<file path="src/rtl/reg_status_pkg.sv">
// rtl/reg_status_pkg.sv - shared register-status widths, tag constants and index types
package reg_status_pkg;

    localparam int DEF_XLEN      = 32;
    localparam int DEF_REG_COUNT = 32;
    localparam int DEF_TAG_W     = 4;
    localparam int DEF_NUM_CKPT  = 4;

    localparam int REG_W  = $clog2(DEF_REG_COUNT);
    localparam int CKPT_W = $clog2(DEF_NUM_CKPT);

    typedef logic [REG_W-1:0]     reg_idx_t;
    typedef logic [DEF_TAG_W-1:0] tag_t;
    typedef logic [CKPT_W-1:0]    ckpt_idx_t;

    localparam tag_t NO_TAG = '0;

endpackage

</file>
<file path="src/rtl/ckpt_ring_ctrl.sv">
// rtl/ckpt_ring_ctrl.sv - head/tail/count bookkeeping for the rename checkpoint ring
module ckpt_ring_ctrl
    import reg_status_pkg::*;
#(
    parameter int NUM_CKPT = DEF_NUM_CKPT,
    localparam int CW = $clog2(NUM_CKPT)
) (
    input  logic          clk,
    input  logic          rst,
    input  logic          take_i,
    input  logic          release_i,
    input  logic          restore_i,
    input  logic [CW-1:0] restore_id_i,
    input  logic          flush_i,
    output logic          take_ok_o,
    output logic          live_o,
    output logic [CW-1:0] head_o,
    output logic [CW-1:0] tail_o,
    output logic [CW:0]   count_o,
    output logic          full_o
);

    logic [CW-1:0] head_q, head_d, tail_q, tail_d, rest_off;
    logic [CW:0]   count_q, count_d;
    logic          rel_ok;

    assign head_o  = head_q;
    assign tail_o  = tail_q;
    assign count_o = count_q;
    assign full_o  = (count_q == (CW+1)'(NUM_CKPT));

    always_comb begin
        rel_ok    = release_i && (count_q != '0);
        // A release in the same cycle frees the head slot, so a take may still land when full.
        take_ok_o = take_i && (!full_o || rel_ok) && !restore_i && !flush_i;
        rest_off  = restore_id_i - head_q;
        live_o    = ({1'b0, rest_off} < count_q);
        head_d    = head_q;
        tail_d    = tail_q;
        count_d   = count_q;
        if (flush_i) begin
            head_d  = '0;
            tail_d  = '0;
            count_d = '0;
        end else if (restore_i) begin
            if (live_o) begin
                tail_d  = restore_id_i;
                count_d = {1'b0, rest_off};
                if (release_i && (restore_id_i != head_q)) begin
                    head_d  = head_q + 1'b1;
                    count_d = count_d - 1'b1;
                end
            end
        end else begin
            if (take_ok_o) tail_d = tail_q + 1'b1;
            if (rel_ok)    head_d = head_q + 1'b1;
            count_d = count_q + (CW+1)'(take_ok_o) - (CW+1)'(rel_ok);
        end
    end

    always_ff @(posedge clk) begin
        if (!rst) begin
            head_q  <= '0;
            tail_q  <= '0;
            count_q <= '0;
        end else begin
            head_q  <= head_d;
            tail_q  <= tail_d;
            count_q <= count_d;
        end
    end

endmodule

</file>
<file path="src/rtl/reg_status_file_ckpt.sv">
// rtl/reg_status_file_ckpt.sv - architectural register file with rename tags and checkpointed Q table
module reg_status_file_ckpt
    import reg_status_pkg::*;
#(
    parameter int XLEN      = DEF_XLEN,
    parameter int REG_COUNT = DEF_REG_COUNT,
    parameter int TAG_W     = DEF_TAG_W,
    parameter int NUM_CKPT  = DEF_NUM_CKPT,
    localparam int RW = $clog2(REG_COUNT),
    localparam int CW = $clog2(NUM_CKPT)
) (
    input  logic             clk,
    input  logic             rst,
    input  logic             ren_valid,
    input  logic [RW-1:0]    ren_rd,
    input  logic [TAG_W-1:0] ren_tag,
    input  logic [RW-1:0]    rs1,
    input  logic [RW-1:0]    rs2,
    output logic [XLEN-1:0]  v1,
    output logic [XLEN-1:0]  v2,
    output logic [TAG_W-1:0] q1,
    output logic [TAG_W-1:0] q2,
    input  logic             cmt_valid,
    input  logic [RW-1:0]    cmt_rd,
    input  logic [TAG_W-1:0] cmt_tag,
    input  logic [XLEN-1:0]  cmt_data,
    input  logic             ckpt_take,
    output logic [CW-1:0]    ckpt_id,
    output logic             ckpt_full,
    input  logic             ckpt_release,
    input  logic             restore_valid,
    input  logic [CW-1:0]    restore_id,
    input  logic             flush_all
);

    localparam logic [TAG_W-1:0] NONE = TAG_W'(NO_TAG);

    logic [XLEN-1:0]  v_q    [REG_COUNT];
    logic [TAG_W-1:0] q_q    [REG_COUNT];
    logic [TAG_W-1:0] q_n    [REG_COUNT];
    logic [TAG_W-1:0] snap_q [NUM_CKPT][REG_COUNT];
    logic [TAG_W-1:0] snap_c [NUM_CKPT][REG_COUNT];

    logic          cmt_wr, ren_en, take_ok, live, restore_ok;
    logic [CW-1:0] head, tail;
    logic [CW:0]   count;

    assign cmt_wr     = cmt_valid && (cmt_rd != '0);
    assign ren_en     = ren_valid && (ren_rd != '0) && !restore_valid && !flush_all;
    assign restore_ok = restore_valid && live && !flush_all;
    assign ckpt_id    = tail;

    ckpt_ring_ctrl #(.NUM_CKPT(NUM_CKPT)) u_ring (
        .clk          (clk),
        .rst          (rst),
        .take_i       (ckpt_take),
        .release_i    (ckpt_release),
        .restore_i    (restore_valid),
        .restore_id_i (restore_id),
        .flush_i      (flush_all),
        .take_ok_o    (take_ok),
        .live_o       (live),
        .head_o       (head),
        .tail_o       (tail),
        .count_o      (count),
        .full_o       (ckpt_full)
    );

    // Operand read sees start-of-cycle state plus the commit; the same-cycle rename is not forwarded.
    always_comb begin
        v1 = '0;
        q1 = NONE;
        v2 = '0;
        q2 = NONE;
        if (rs1 != '0) begin
            v1 = (cmt_wr && cmt_rd == rs1) ? cmt_data : v_q[rs1];
            q1 = (cmt_wr && cmt_rd == rs1 && q_q[rs1] == cmt_tag) ? NONE : q_q[rs1];
        end
        if (rs2 != '0) begin
            v2 = (cmt_wr && cmt_rd == rs2) ? cmt_data : v_q[rs2];
            q2 = (cmt_wr && cmt_rd == rs2 && q_q[rs2] == cmt_tag) ? NONE : q_q[rs2];
        end
    end

    // Snapshots must drop committed tags too, or a restore would resurrect a dead producer.
    always_comb begin
        for (int r = 0; r < REG_COUNT; r++) begin
            q_n[r] = q_q[r];
            if (cmt_wr && cmt_rd == RW'(r) && q_q[r] == cmt_tag) q_n[r] = NONE;
            if (ren_en && ren_rd == RW'(r)) q_n[r] = ren_tag;
            for (int k = 0; k < NUM_CKPT; k++) begin
                snap_c[k][r] = (cmt_wr && cmt_rd == RW'(r) && snap_q[k][r] == cmt_tag)
                             ? NONE : snap_q[k][r];
            end
        end
    end

    always_ff @(posedge clk) begin
        if (!rst) begin
            for (int r = 0; r < REG_COUNT; r++) begin
                v_q[r] <= '0;
                q_q[r] <= NONE;
                for (int k = 0; k < NUM_CKPT; k++) snap_q[k][r] <= NONE;
            end
        end else begin
            if (cmt_wr) v_q[cmt_rd] <= cmt_data;
            for (int r = 0; r < REG_COUNT; r++) begin
                if (flush_all)       q_q[r] <= NONE;
                else if (restore_ok) q_q[r] <= snap_c[restore_id][r];
                else                 q_q[r] <= q_n[r];
                for (int k = 0; k < NUM_CKPT; k++) begin
                    snap_q[k][r] <= (take_ok && tail == CW'(k)) ? q_n[r] : snap_c[k][r];
                end
            end
        end
    end

    restore_live_a: assert property (@(posedge clk) disable iff (!rst)
        (restore_valid && !flush_all) |-> live);

endmodule

</file>
<file path="config.mk">
export PLATFORM = ihp-sg13g2
export DESIGN_NAME = reg_status_file_ckpt
export DESIGN_NICKNAME = d
export VERILOG_FILES = /design/src/rtl/reg_status_pkg.sv /design/src/rtl/ckpt_ring_ctrl.sv /design/src/rtl/reg_status_file_ckpt.sv
export SDC_FILE = /design/constraint.sdc
export NUM_CORES = 2
export LEC_CHECK = 0
export BUFFER_PORTS_ARGS = -buffer_cell sg13g2_buf_1
export CORE_MARGIN = 24
export CORE_UTILIZATION = 30
export CTS_CLUSTER_DIAMETER = 100
export CTS_CLUSTER_SIZE = 5
export DETAILED_ROUTE_END_ITERATION = 10
export HOLD_SLACK_MARGIN = 0.08
export PLACE_DENSITY = 0.44
export SLEW_MARGIN = 30
export SYNTH_ARGS = -nofsm -noshare
export SYNTH_HDL_FRONTEND = slang
export SYNTH_SLANG_ARGS = --single-unit
</file>
<file path="constraint.sdc">
create_clock -name clk -period 3.8 [get_ports clk]
set_clock_uncertainty 0.15 [all_clocks]
set_input_delay 1.14 -clock clk [delete_from_list [all_inputs] [get_ports clk]]
set_output_delay 1.14 -clock clk [all_outputs]
set_load 0.01 [all_outputs]
</file>
==> flow_metrics.py <==
metrics = {
    "grt": {
        "antenna_found_initial": 10,
        "grt_max_degree": 9,
        "track_usage_pct": 10.1,
        "overflow": 0,
        "grt_pass1_wl_mm": 810,
        "grt_pass1_vias": 89531,
    },
    "placement": {
        "dpl.cell_count": 13219,
        "io_buffers": 144,
        "gp_congestion": 0.496,
        "place_ws_ns": -0.771,
        "dp_hpwl_mm": 450,
    },
    "critical_path": {
        "cpPeakStageDelay_ns": 0.36,
        "path_common_cell": "buf_16",
        "regToRegSetupSlack_ns": 1.37,
        "r2r-end": "q_q[14][1]",
        "cp_data_arrival_time_ns": 2.94,
        "critical_path.slowest_cell": "a221oi_1",
        "critPathBufInv": 6,
        "crit_family": "buffers and inverters",
        "critical_path_class": "in2out",
        "startpoint_type": "input pin",
        "r2r-start": "u_ring.head_o[1]",
        "cp_max_fo": 8,
        "critPathRequiredTime_ns": 2.51,
        "r2r_cells": 9,
        "crit_path_end_kind": "primary output",
        "path_cells": "buf_16 -> buf_16 -> buf_16 -> mux2_1 -> mux4_1 -> nor2_2 -> nor4_2 -> buf_2 -> xnor2_1 -> nand2_2 -> nor2_2 -> a221oi_1 -> buf_2 -> buf_8",
    },
    "timing": {
        "min_period_over_period_pct": 111,
        "setup_viol": 70,
        "rsz0062_at_grt": "yes",
        "min_period_ns": 4.23,
        "finalMaxSlewViolations": 0,
        "fin_ws_ns": -0.432,
        "max_slew_margin_pct": 75.5,
        "finalHoldViolCount": 0,
        "fmax_mhz": 236,
        "tightest_slew_ns": 0.613,
        "drv_fanout": 0,
        "holdWs_ns": 0.149,
    },
    "layout": {
        "antenna_cells": 0,
        "drive_above_1_share_pct": 10.6,
        "multi_input_area_um2": 95500,
        "fillers": 39403,
        "nets": 13847,
        "postLayoutCoreUtil_pct": 37.5,
        "instances_no_fill": 13836,
        "area_delta_synth_final_pct": 24.3,
        "regArea_um2": 80300,
    },
    "die": {
        "start_util_pct": 30.2,
        "die-area_um2": 717000,
        "die_y_um": 847,
        "io_pins": 145,
        "num_tap_cells": 0,
        "die_x_um": 847,
        "coreArea_um2": 634000,
        "rows": 210,
    },
    "synthesis": {
        "synth.largest_area_cell": "dfrbpq_1",
        "synth_seq_area_share_pct": 41.9,
        "syn-cell-area_um2": 191000,
        "synth_area_leaders": "dfrbpq_1 42%, mux4_1 14%, nand2_1 6.1%, a21oi_1 5.6%, mux2_1 4.9%",
        "yosys_warnings": 1,
        "synth_top_area_share_pct": 41.9,
        "ys_seq_elements": 1639,
        "synthDistinctLibCells": 39,
        "syn_inst": 10994,
        "avgSynthCellArea_um2": 17.4,
    },
    "worst_hold_path": {
        "hold_depth": 2,
        "hold_end": "snap_q[1][124]",
        "min_from": "snap_q[1][124]",
        "holdCritPathClass": "reg2reg",
    },
    "detailed_routing": {
        "drt-vias-per-instance": 6.38,
        "routed_wl_mm": 582,
        "wl_metal2_mm": 291,
        "first_iter_violations": 5258,
        "dr.pass1.iters": 5,
        "ant_nets": 0,
        "drc_errors": 0,
        "wl_metal4_mm": 18.2,
        "metal3WireLength_mm": 273,
        "vias": 88258,
        "wire_per_inst_um": 42.1,
    },
    "status": {
        "status": "finished, violations left",
        "violations": "setup timing",
    },
    "job": {
        "drv_cap": 0,
    },
    "clock_network": {
        "clock-root-buffer": "buf_16",
        "clk_latency_ns": 0.45,
        "htree_levels": 6,
        "cts_tree": "done",
        "numCtsBuffers": 404,
        "ctsHoldBuffers": 0,
        "cts_num_sinks": 1639,
        "clk_path_buf_depth": 4,
        "clk_pin_slew_ns": 0.02,
    },
    "power_and_ir_drop": {
        "power_density_nw_per_um2": 219,
        "p_leak_nw": 26300,
        "peakVddDrop_mv": 8.01,
    },
}
## cell families (layout without fill, tap and decap cells)
group	after synthesis	in the layout	share of synthesized area (%)
other	1	1639	0.00379
AND/OR/NAND/NOR	3736	3736	15.4
multiplexers	1199	1199	18.5
XOR/XNOR	642	642	4.87
AO/OA/AOI/OAI	2220	2220	10.9
buffers and inverters	1557	2761	8.43
flip-flops	1639	1639	41.9
## cell type report
cell class / count / area share (%)
Inverter: 72 / 0.170
Timing Repair Buffer: 2224 / 12.2
Clock inverter: 5 / 0.0130
Tie cell: 1639 / 5.00
Multi-Input combinational cell: 7797 / 40.1
Clock buffer: 460 / 8.74
Sequential cell: 1639 / 33.7
## timing repair
item	CTS	global route
gates cloned	0	0
setup buffers	122	72
gates resized for setup	535	171
pin swaps	132	113
endpoints found under the setup margin	72	72
## sequential cells by signal, summed over array words and instances, names as in the netlist
signal	cells
q_q	128
snap_q	512
u_ring.count_o	3
u_ring.head_o	2
v_q	992
u_ring.tail_o	2
## Yosys cell counts (all sizes together)
| cell | count |
|---|---|
| nor2 | 1097 |
| dfrbpq | 1639 |
| nor2b | 26 |
| nand3b | 3 |
| a221oi | 49 |
| and2 | 355 |
| nand2b | 248 |
| nand3 | 106 |
| mux4 | 685 |
| nand4 | 51 |
| or2 | 22 |
| nand2 | 1623 |
| and4 | 5 |
| tiehi | 1 |
| a21o | 41 |
| xor2 | 436 |
| o21ai | 849 |
| mux2 | 514 |
| inv | 72 |
| or4 | 2 |
| a22oi | 86 |
| a21oi | 1195 |
| nor3 | 107 |
| buf | 1485 |
| and3 | 4 |
| nor4 | 86 |
| xnor2 | 206 |
| or3 | 1 |
## worst max-delay path by stage
stage                start      to  depth (start not counted)
detailed placement  rs2[2]   v2[4]                         12
global placement    rs2[2]  v2[22]                         12
CTS                 rs2[2]   q2[1]                         14
finish              rs2[2]   q2[1]                         14
global route        rs2[2]  v2[24]                         15
floorplan           rs2[0]   q2[0]                          8
## tightest hold or removal path, cell delays in order (launching register included)
cell and delay (ns):
dfrbpq_1 0.17, nand2_1 0.04, a21oi_1 0.05
## cell usage in the layout (no fill, tap or decap), types with 18 or more instances in the layout
master    instances
nor4_2           24
buf_16          653
nor2_2           38
nor3_1           88
nand3_1         106
xor2_1          436
or2_1            22
nand4_1          51
a21o_1           41
nor2_1         1059
inv_1            68
a221oi_1         49
a22oi_1          86
dfrbpq_1       1639
buf_2           304
a21oi_1        1180
nor3_2           19
buf_8           257
and2_1          354
xnor2_1         206
buf_1          1375
nor2b_1          18
nand2b_1        246
mux2_1          508
nand2_1        1594
buf_4            95
tiehi          1639
nor4_1           62
o21ai_1         849
mux4_1          685
nand2_2          29
## routing by layer
layer | up-vias | global-route usage [%] | share of wire (%)
Metal4 | 28 | 0.232 | 3.1
Metal1 | 43718 | - | -
Metal5 | - | 0.0163 | 0.060
Metal3 | 2135 | 17.2 | 47
Metal2 | 42377 | 23.3 | 50
## power breakdown
group          internal (mW)  switching [mW]
registers               23.5          0.0436
logic                   1.86            1.89
clock network           17.5            7.28
total                   42.8            9.22
## per-stage QoR
stage               TNS [ns]  power (mW)  cell area (µm²)
floorplan                  0        25.9           203000
global placement      -28.08        27.0           209000
detailed placement    -29.95        27.0           209000
CTS                   -17.90        52.0           236000
global route          -22.78        53.1           238000
finish                 -9.82        52.1           238000
No activity file was read; power rests on OpenSTA's default activity.
